File: src/rtl/delay_line_meas.sv
// Tapped delay line measurement stage: launches an edge, captures the thermometer-coded
// taps, averages 2^AVG_LOG2 tap counts. Optional min/max tracking: DELAY_LINE_MEAS_MINMAX_EN.
module delay_line_meas #(
  parameter int TAPS        = 64,
  parameter int CW          = $clog2(TAPS + 1),
  parameter int AVG_LOG2    = 2,
  parameter int RECOVER_CYC = 4
) (
  input  logic            clk,
  input  logic            rst,
  input  logic            i_start,
  output logic            o_launch,
  input  logic [TAPS-1:0] i_taps,
  output logic            o_busy,
  output logic            o_valid,
  input  logic            i_ready,
  output logic [CW-1:0]   o_count,
  output logic            o_bubble
`ifdef DELAY_LINE_MEAS_MINMAX_EN
  ,
  output logic [CW-1:0]   o_min,
  output logic [CW-1:0]   o_max
`endif
);

  localparam int AW   = CW + AVG_LOG2;
  localparam int SW   = AVG_LOG2 + 1;
  localparam int RW   = (RECOVER_CYC > 0) ? $clog2(RECOVER_CYC + 1) : 1;
  localparam int NSMP = 1 << AVG_LOG2;

  typedef enum logic [2:0] {S_IDLE, S_LAUNCH, S_SAMPLE, S_RECOVER, S_DONE} state_t;

  state_t          state_q, state_d;
  logic [TAPS-1:0] tap_q;
  logic [AW-1:0]   acc_q, acc_d, acc_sum;
  logic [SW-1:0]   smp_q, smp_d;
  logic [RW-1:0]   rc_q, rc_d;
  logic            bub_q, bub_d;
  logic [CW-1:0]   count_q, count_d;
  logic            obub_q, obub_d;
  logic            launch_q, launch_d;
  logic            valid_q, valid_d;
  logic            busy_q, busy_d;
  logic [CW-1:0]   cnt_v;
  logic            bub_v;
  logic            zero_seen;
`ifdef DELAY_LINE_MEAS_MINMAX_EN
  logic [CW-1:0]   min_q, min_d, max_q, max_d;
  logic [CW-1:0]   omin_q, omin_d, omax_q, omax_d;
  logic [CW-1:0]   min_upd, max_upd;
`endif

  // Ones run from bit 0; any 1 after the first 0 is a thermometer bubble.
  always_comb begin
    cnt_v     = '0;
    bub_v     = 1'b0;
    zero_seen = 1'b0;
    for (int unsigned i = 0; i < TAPS; i++) begin
      if (tap_q[i]) begin
        if (zero_seen) bub_v = 1'b1;
        else           cnt_v = cnt_v + CW'(1);
      end else begin
        zero_seen = 1'b1;
      end
    end
  end

  assign acc_sum = acc_q + AW'(cnt_v);
`ifdef DELAY_LINE_MEAS_MINMAX_EN
  assign min_upd = (cnt_v < min_q) ? cnt_v : min_q;
  assign max_upd = (cnt_v > max_q) ? cnt_v : max_q;
`endif

  always_comb begin
    state_d = state_q;
    acc_d   = acc_q;
    smp_d   = smp_q;
    rc_d    = rc_q;
    bub_d   = bub_q;
    count_d = count_q;
    obub_d  = obub_q;
`ifdef DELAY_LINE_MEAS_MINMAX_EN
    min_d   = min_q;
    max_d   = max_q;
    omin_d  = omin_q;
    omax_d  = omax_q;
`endif
    case (state_q)
      S_IDLE: begin
        if (i_start) begin
          state_d = S_LAUNCH;
          acc_d   = '0;
          smp_d   = '0;
          bub_d   = 1'b0;
`ifdef DELAY_LINE_MEAS_MINMAX_EN
          min_d   = CW'(TAPS);
          max_d   = '0;
`endif
        end
      end
      S_LAUNCH: state_d = S_SAMPLE;
      S_SAMPLE: begin
        acc_d = acc_sum;
        bub_d = bub_q | bub_v;
        smp_d = smp_q + SW'(1);
`ifdef DELAY_LINE_MEAS_MINMAX_EN
        min_d = min_upd;
        max_d = max_upd;
`endif
        rc_d  = '0;
        if (smp_q == SW'(NSMP - 1)) begin
          state_d = S_DONE;
          count_d = CW'(acc_sum >> AVG_LOG2);
          obub_d  = bub_q | bub_v;
`ifdef DELAY_LINE_MEAS_MINMAX_EN
          omin_d  = min_upd;
          omax_d  = max_upd;
`endif
        end else if (RECOVER_CYC == 0) begin
          state_d = S_LAUNCH;
        end else begin
          state_d = S_RECOVER;
        end
      end
      S_RECOVER: begin
        rc_d = rc_q + RW'(1);
        if (rc_q == RW'(RECOVER_CYC - 1)) state_d = S_LAUNCH;
      end
      S_DONE: begin
        if (i_ready) state_d = S_IDLE;
      end
      default: state_d = S_IDLE;
    endcase
  end

  // Output flags are registered copies of the next state's decode.
  assign launch_d = (state_d == S_LAUNCH);
  assign valid_d  = (state_d == S_DONE);
  assign busy_d   = (state_d != S_IDLE);

  always_ff @(posedge clk or posedge rst) begin
    if (rst) begin
      state_q  <= S_IDLE;
      tap_q    <= '0;
      acc_q    <= '0;
      smp_q    <= '0;
      rc_q     <= '0;
      bub_q    <= 1'b0;
      count_q  <= '0;
      obub_q   <= 1'b0;
      launch_q <= 1'b0;
      valid_q  <= 1'b0;
      busy_q   <= 1'b0;
`ifdef DELAY_LINE_MEAS_MINMAX_EN
      min_q    <= '0;
      max_q    <= '0;
      omin_q   <= '0;
      omax_q   <= '0;
`endif
    end else begin
      state_q  <= state_d;
      tap_q    <= i_taps;
      acc_q    <= acc_d;
      smp_q    <= smp_d;
      rc_q     <= rc_d;
      bub_q    <= bub_d;
      count_q  <= count_d;
      obub_q   <= obub_d;
      launch_q <= launch_d;
      valid_q  <= valid_d;
      busy_q   <= busy_d;
`ifdef DELAY_LINE_MEAS_MINMAX_EN
      min_q    <= min_d;
      max_q    <= max_d;
      omin_q   <= omin_d;
      omax_q   <= omax_d;
`endif
    end
  end

  assign o_launch = launch_q;
  assign o_busy   = busy_q;
  assign o_valid  = valid_q;
  assign o_count  = count_q;
  assign o_bubble = obub_q;
`ifdef DELAY_LINE_MEAS_MINMAX_EN
  assign o_min    = omin_q;
  assign o_max    = omax_q;
`endif

endmodule
File: config.mk
export PLATFORM = asap7
export DESIGN_NAME = delay_line_meas
export DESIGN_NICKNAME = d
export VERILOG_FILES = /design/src/rtl/delay_line_meas.sv
export SDC_FILE = /design/constraint.sdc
export NUM_CORES = 1
export LEC_CHECK = 0
export BUFFER_PORTS_ARGS = -buffer_cell BUFx2_ASAP7_75t_R
export CORE_UTILIZATION = 58
export CORNER = WC
export DETAILED_ROUTE_END_ITERATION = 12
export HOLD_SLACK_MARGIN = 15.0
export PLACE_DENSITY = 0.91
export SYNTH_ARGS = -nofsm -noshare
export SYNTH_HDL_FRONTEND = slang
export SYNTH_SLANG_ARGS = --single-unit
File: constraint.sdc
# times in ps, capacitances in fF
create_clock -name clk -period 1500 [get_ports clk]
set_input_delay 225 -clock clk [delete_from_list [all_inputs] [get_ports clk]]
set_output_delay 225 -clock clk [all_outputs]
set_load 0.5 [all_outputs]
Word-level counts from Yosys, hierarchy flattened. Index checks and enable logic that the tools add are counted.

Bitwise operators: 1. Equality and inequality tests: 9. Reductions and logical operators: 6. Multiplexer cells: 327. Add/subtract/negate cells: 66.

Operator list (count): $mux 7 (126); $add 7x1->7 const B (63); $mux 1 (190); $pmux 9 s2 (1); $mux 3 (5); $pmux 3 s5 (1); $eq 3x2->1 const B (4); $pmux 3 s2 (2); $add 9x7->9 (1); $mux 9 (1); $add 3x1->3 const B (2); $eq 3x1->1 const B (2); $eq 3x3->1 const B (2); $reduce_and 2->1 (2); $reduce_bool 2->1 (2); $logic_not 3->1 (1); $reduce_bool 3->1 (1); $ne 2x2->1 const B (1); $pmux 1 s2 (1); $or 1x1->1 (1).

Output and inout bits: 11. Input bits: 68. Register bits after elaboration: 94. Word-level logic and storage cells: 420.

Depth between registers and ports, before layout. Gate-level depths: netlist (run 1).

Depth in word-level cells: 192. Mapped depth: 24. Gate-level depth less buffers: 22.

Least setup slack after synthesis (run 1). No wires, ideal clock.

Path type: reg2reg. Start: register tap_q[13]. End: register count_q[6], in the netlist o_count[6]. Stages on the path, launching flop included: 25. Path slack: 198.8 ps. Setup time: 11.9 ps. Arrival time: 1289.3 ps. Buffers on the path: 2. Clock period less this slack: 1301.2 ps. Required time: 1488.1 ps. Cells stage by stage: DFFASRHQNx1 > OR4x2 > OR4x1 > BUFx6f > OR4x2 > OR4x1 > BUFx6f > OR4x1 > OR3x2 > OR4x2 > OA33x2 > OA211x2 > OA22x2 > OAI22x1 > FAx1 > INVx1 > FAx1 > INVx1 > FAx1 > INVx1 > FAx1 > NOR2x1 > XNOR2x2 > AND2x2 > AO21x1.

Longest elaborated chain between the ends: 152. Elaborated cells on any way between the ends: 202. Classes of those cells: add/sub (51); mux (151).

RTL lines: from (decl) (line 34) `logic [TAPS-1:0] tap_q;`; from (signal assigned) (line 162) `tap_q <= i_taps;`; $mux 7 (line 59) `if (tap_q[i]) begin`; $add 7x1->7 (line 61) `else cnt_v = cnt_v + CW'(1);`; $mux 7 (line 60) `if (zero_seen) bub_v = 1'b1;`; $mux 7 (line 59); $add 7x1->7 (line 61); $mux 7 (line 60); $mux 7 (line 59); $add 7x1->7 (line 61); [136 not listed]; $mux 7 (line 59); $add 7x1->7 (line 61); $mux 7 (line 60); $mux 7 (line 59); $add 7x1->7 (line 61); $mux 7 (line 60); $mux 7 * (line 59); $add 9x7->9 * (line 68) `assign acc_sum = acc_q + AW'(cnt_v);`; to (signal assigned) (line 167) `count_q <= count_d;`; to (decl) (line 39) `logic [CW-1:0] count_q, count_d;`.

Mark *: on every way between the ends. The rest lies on a longest branch, timed or not. A chain may end at the register's enable or synchronous reset.

Final worst setup path (run 1). Same ends and word-level chain as after synthesis.

==> results.md, run 1 <==
- Pre-Repair DR Iteration Count: 4
- Post-CTS sizing: 0
- Post-synthesis xor/xnor area fraction: 0.00672
- Top FF cell, synth: DFFASRHQNx1
- Worst path cell trace: OR4x2 > OR4x1 > OR4x2 > OR4x1 > OR4x1 > OR3x2 > OR4x2 > OA33x2 > OA211x2 > OA22x2 > OAI22x1 > FAx1 > INVx1 > FAx1 > INVx1 > FAx1 > INVx1 > FAx1 > NOR2x1 > XNOR2x2 > AND2x2 > AO21x1
- Setup repair bufs after CTS: 0
- Setup violators final: 0
- DRC viols: 0
- Adder-cell share of the synthesized area: 0.0143
- Power per cell area: 1870 mW/mm²
- Simple-gate share of the synthesized area: 0.228
- Largest family of logic cells by synthesized area: simple AND/OR/NAND/NOR gates
- Worst Path Arrival: 1481 ps
- Non-filler instance count after layout: 730
- Core area: 120 µm²
- CP Capture Type: flip-flop
- WL/cell: roughly 1.7 µm
- Clock insertion delay at the later pin of the skew report: about 95 ps
- Cells after DPL: 714
- Sequential cell area fraction in the yosys report: 0.493
- Average instance area after synthesis: about 0.15 µm²
- GRT Overall Usage: 0.0949
- Crit-path max cell delay: 124 ps
- Layout cell share with drive strength beyond 1: 0.306
- Boundary Pins: between 70 and 80
- Inserted Clock Buffers: 9
- Compound-Gate Fraction of Synth Area: 0.205
- CTS Root Cell: BUFx4
- CTS sink cnt: 93
- Post-CTS Hold Fix Bufs: 0
- Post-DRT Antenna Nets: 0
- Slowest cell on crit path: DFFASRHQNx1
- Area contributors post-synth: DFFASRHQNx1 (49%), NAND2x1 (4.5%), OA21x2 (4.4%), AO21x1 (4.4%), INVx1 (3.7%)
- Fmax: roughly 0.72 GHz
- Status: finished, final reports clean
- Netlist Area Pre-Place: roughly 72 µm²
- Largest net degree at the start of global routing: 66
- Die height: 13.1 µm
- Slew Limit Fails: 0
- Die area: 172 µm²
- Post-route minimum period: 1391 ps
- Vias: about 5000
- Peak supply drop: roughly 0.0015 V
- Clock slew at reported path FFs: 40 ps
- Dpl hpwl: 1020 µm
- Synth-to-Final Area Change: 18.4%
- WP data required: roughly 1600 ps
- Ys async rst share: 1.00
- Global route overflow: 0
- CTS tree: built
- Worst-margin pin slew: 255 ps
- DRT iter0 DRCs: 129
- Max cap viols: 0
- Final Routed Wirelength: 1260 µm
- Peak fanout along the critical path: 10
- Core Rows: 40
- Setup TNS: 0 ps
- Number of distinct library cells after synthesis: 39
- Clock Skew: 6.17 ps
- Critical path's most frequent cell: FAx1
- Starting Density: 0.599
- Mapped Cells: 475
- Slew headroom: 0.204
- H-tree lvl count: 3
- RSZ-0062 raised after global routing: false
- Seq cells post-synth: between 90 and 100
- YS warnings: 1
- Nets: 718
- PortBufs: 78
- Via/cell ratio: 6.85
- Startpoint types: flip-flop
- Gpl congestion: 0.542
- Clock buffer depth: 2
- Setup CP Type: flip-flop to flip-flop
- Design area: 84.7 µm²
- Final period util: 0.927
- Cell Area, Placed: 82.7 µm²
- Lkg Pwr: 753 nW
- First-pass GRT wire length: 2120 µm
- Ant. Diodes: 0
- Synth top area share: 0.493
- Worst hold path type: flip-flop to flip-flop
- Die width: 13.1 µm
- Fin. Hold Viols: 0
- Vias in the first global route: around 5000
- Leading area contributor after synthesis: DFFASRHQNx1
[cell usage in the layout, fill, tap and decap left out, drive strengths merged, types with 9 or more instances in the layout]
cell / count
AND2: 15
AND3: 12
AO21: 36
BUF: 95
DFFASRHQN: 93
INV: 62
NAND2: 37
NOR2: 25
OA21: 31
OAI21: 9
OR2: 26
OR3: 26
OR4: 20
TIEHI: 93
[critical path, delay by kind of cell, from the launching register on]
family,cells,cell delay [ps]
compound gates,5,236
xor+xnor,1,63
fa+ha+maj,4,142
buf+inv,3,78
flops,1,124
simple gates,9,738
[cell usage after synthesis, types with 3 or more instances]
cell / n
AND2x2: 15
AND3x1: 12
AND4x1: 4
AO211x2: 4
AO21x1: 36
AO221x1: 6
AO32x1: 8
AOI21x1: 7
BUFx2: 11
DFFASRHQNx1: 93
FAx1: 5
INVx1: 61
NAND2x1: 37
NOR2x1: 25
NOR3x1: 3
OA211x2: 4
OA21x2: 31
OA31x2: 3
OAI21x1: 9
OAI22x1: 6
OR2x2: 18
OR2x4: 8
OR3x1: 25
OR4x1: 13
OR4x2: 7
OR5x1: 4
XNOR2x2: 3
[state kept, by name, indices dropped and copies added (netlist names)]
name	flops
o_count	7
tap_q	64
bub_q	1
o_launch	1
o_bubble	1
acc_q	9
o_busy	1
rc_q	3
smp_q	3
state_q	3
[where the power goes]
group | total (mW) | switching [mW] | internal [mW]
clock network | 0.0371 | 0.0179 | 0.0192
registers | 0.0702 | 0.00999 | 0.0600
logic | 0.0507 | 0.0246 | 0.0255
total | 0.158 | 0.0525 | 0.105
[cells by family after synthesis]
kind of cell    Yosys count
buf+inv                  74
compound gates          125
flops                    93
other cells               1
fa+ha+maj                 5
xor+xnor                  3
simple gates            174
[worst paths after layout]
| path | startpoint | endpoint | slack, ps | depth (start not counted) |
|---|---|---|---|---|
| setup / recovery | tap_q[13] | o_count[6] | 109 | 22 |
| hold / removal | acc_q[4] | acc_q[4] | 84 | 1 |
| setup reg to reg | tap_q[13] | o_count[6] | 109 | 22 |
| hold reg to reg | acc_q[4] | acc_q[4] | 84 | 1 |
| max in group asynchronous | rst | tap_q[19] | 1112 | 3 |
| min in group asynchronous | rst | tap_q[4] | 173 | 2 |
[final cells by class]
| class | count | area [µm²] |
|---|---|---|
| Inverter | 61 | 2.71 |
| Multi-Input combinational cell | 307 | 32.5 |
| Tap cell | 80 | 2.33 |
| Clock inverter | 1 | 0.0875 |
| Sequential cell | 93 | 35.3 |
| Timing Repair Buffer | 80 | 5.83 |
| Fill cell | 579 | 34.8 |
| Tie cell | 93 | 4.07 |
| Clock buffer | 15 | 1.95 |
[routing by layer]
layer / global-route usage / vias up / part of all wire / wire length [µm]
M7: 0 / - / 0 / 0
M1: - / 1887 / - / -
M2: 0.185 / 2718 / 0.31 / 394
M3: 0.208 / 331 / 0.53 / 672
M5: 0.0382 / 0 / 0.049 / 62
M6: 0 / 0 / 0 / 0
M4: 0.0341 / 66 / 0.10 / 131
[metrics by stage]
step	util	setup WS, ps	hold WS, ps	power [mW]
6_report	0.709	109	84.2	0.158
5_1_grt	0.709	68.3	86.4	0.164
4_1_cts	0.709	116	83.7	0.158
3_5_place_dp	0.692	122	83.5	0.122
3_3_place_gp	0.692	147	83.5	0.121
2_1_floorplan	-	199	81.3	0.114
Note: power is estimated with default switching activity, not from simulation.
==> inputs of run 2 (changes only) <==
--- a/config.mk
+++ b/config.mk
@@ -5,7 +5,8 @@
 export SDC_FILE = /design/constraint.sdc
 export NUM_CORES = 1
 export LEC_CHECK = 0
-export BUFFER_PORTS_ARGS = -buffer_cell BUFx2_ASAP7_75t_R
+export BUFFER_PORTS_ARGS = -buffer_cell BUFx3_ASAP7_75t_R
+export CORE_MARGIN = 3
 export CORE_UTILIZATION = 58
 export CORNER = WC
 export DETAILED_ROUTE_END_ITERATION = 12
==> run 2 against run 1 <==
Clock power shrank 1%. Highest routed layer unchanged. Largest power group unchanged. Sequential share of layout area fell by 0.53 points. Clock skew is 0.056 ps lower.
==> results.md, run 2 (synthesis gave the netlist of run 1 again) <==
- Status: finished, final reports clean
- Sequential Area: 35.3 µm²
- Final period util: 0.921
- Post-DRT Antenna Nets: 0
- Total internal power: 0.105 mW
- M4 Wirelength: 208 µm
- Core area: 120 µm²
- M2 wire length: between 400 and 500 µm
- Die height: roughly 17 µm
- Peak supply drop: 0.00165 V
- Peak fanout along the critical path: 10
- Fin. Hold Viols: 0
- Post-CTS sizing: 0
- Startpoint types: flip-flop
- Vias: about 5000
- Starting Density: 0.599
- GRT M2 Usage: 0.107
- Worst Path Arrival: 1474 ps
- Worst Hold Depth: 1
- CTS tree: built
- Combinational Power Share: 0.329
- Layout cell share with drive strength beyond 1: 0.306
- Flop pwr share: 0.441
- Lkg Pwr: 791 nW
- R2R Path End: o_count[6]
- PortBufs: 78
- Post-CTS Hold Fix Bufs: 0
- Pre-CTS setup slack: ~130 ps
- Fillers: 572
- Worst-case reg-to-reg path depth: 22
- CTS Root Cell: BUFx4
- Synth-to-Final Area Change: 19.9%
- WL/cell: 1.92 µm
- Total power: roughly 0.16 mW
- Setup TNS: 0 ps
- WP data required: 1593 ps
- Fmax: 0.724 GHz
- Slew headroom: 0.261
- Setup repair bufs after CTS: 0
- Switching Power: 0.0531 mW
- Worst-margin pin slew: 237 ps
- Global route overflow: 0
- Power per cell area: 1850 mW/mm²
- Switching Fraction: 0.333
- Gpl congestion: roughly 0.54
- Layout Utilization: 0.718
- Boundary Pins: 79
- Worst hold path type: flip-flop to flip-flop
- Slew Limit Fails: 0
- Post-route minimum period: approximately 1400 ps
- Max cap viols: 0
- Die area: 293 µm²
- DRC viols: 0
- GRT Overall Usage: 0.0576
- PnR worst setup slack: 119 ps
- Biggest register: tap_q
- Setup violators final: 0
- Clock Skew: 6.11 ps
- Min-delay src: acc_q[4]
- M3 usage: 0.111
- Max reg flops: 64
- Ant. Diodes: 0
- Core Rows: 40
- RSZ-0062 raised after global routing: false
- Nets: slightly above 700
- M3 routed WL: between 600 and 700 µm
- RR Startpoint: tap_q[13]
- Vias in the first global route: 4746
- Fin Hold WS: 83.6 ps
- CTS sink cnt: 93
- Via/cell ratio: 6.79
- Largest net degree at the start of global routing: 60
- Die width: 17.1 µm
- Clock insertion delay at the later pin of the skew report: 96 ps
- Dpl hpwl: between 1000 and 1500 µm
- Clock slew at reported path FFs: 42 ps
- Commonest cells after routing, fill and taps aside: DFFASRHQNx1 (93), TIEHIx1 (93), BUFx3 (78), INVx1 (60), NAND2x1 (37)
- Final Routed Wirelength: 1410 µm
- Setup CP Type: flip-flop to flip-flop
- Hold Path End: acc_q[4]
- H-tree lvl count: 3
- CP Capture Type: flip-flop
- DRT iter0 DRCs: between 100 and 150
- Multi-input gate area: 32.5 µm²
- Inserted Clock Buffers: 9
- Pre-Repair DR Iteration Count: 4
- Clock buffer depth: 2
- R2R Setup Slk: 119 ps
- M4 usage: 0.0333
- Clock network power share: 0.230
- First-pass GRT wire length: 2260 µm
- GR peak layer: M3
-- run 2: changes by cell type in the layout (fill, tap and decap cells not counted), sizes merged --
cell / previous run / this run
INV: 62 / 64
BUF: 95 / 93
-- run 2: final cells by class --
class,count,area share
tie,93,0.0474
tap,80,0.0272
clock buffer,13,0.0202
inverter,61,0.0316
clock inverter,3,0.00306
timing repair buffer,80,0.0812
multi-input combinational,307,0.379
sequential,93,0.411
-- run 2: critical path, stage by stage (launching register included) --
cell and delay [ps]:
DFFASRHQNx1 125, OR4x2 92, OR4x1 97, OR4x2 96, OR4x1 107, OR4x1 95, OR3x2 79, OR4x2 90
OA33x2 66, OA211x2 64, OA22x2 44, OAI22x1 26, FAx1 33, INVx1 26, FAx1 28, INVx1 25
FAx1 27, INVx1 25, FAx1 50, NOR2x1 51, XNOR2x2 64, AND2x2 29, AO21x1 33
-- run 2: worst max path at each step --
stage / endpoint / from / depth (start not counted)
after global routing: o_count[6] / tap_q[13] / 22
final: o_count[6] / tap_q[13] / 22
after CTS: o_count[6] / tap_q[13] / 22
after detailed placement: o_count[6] / tap_q[13] / 22
after floorplan: o_count[6] / tap_q[13] / 24
after global placement: o_count[6] / tap_q[13] / 22
-- run 2: metrics by stage --
step / cells / cell area [µm²]
2_1_floorplan: 567 / 75.6
3_3_place_gp: 714 / 83.8
3_5_place_dp: 714 / 83.8
4_1_cts: 730 / 85.8
5_1_grt: 730 / 85.8
6_report: 730 / 85.8
-- run 2: power by group through the flow --
stage	Combinational (mW)	Clock [mW]	Sequential (mW)
5_1_grt	0.0557	0.0387	0.0710
3_5_place_dp	0.0527	0	0.0716
3_3_place_gp	0.0519	0	0.0712
6_report	0.0524	0.0366	0.0702
4_1_cts	0.0529	0.0369	0.0702
2_1_floorplan	0.0449	0	0.0689
-- run 2: per-layer routing --
layer  part of all wire  vias to the layer above
M7                    0                        -
M6                    0                        0
M5                0.076                        0
M4                 0.15                       61
M3                 0.48                      335
M2                 0.30                     2672
M1                    -                     1887
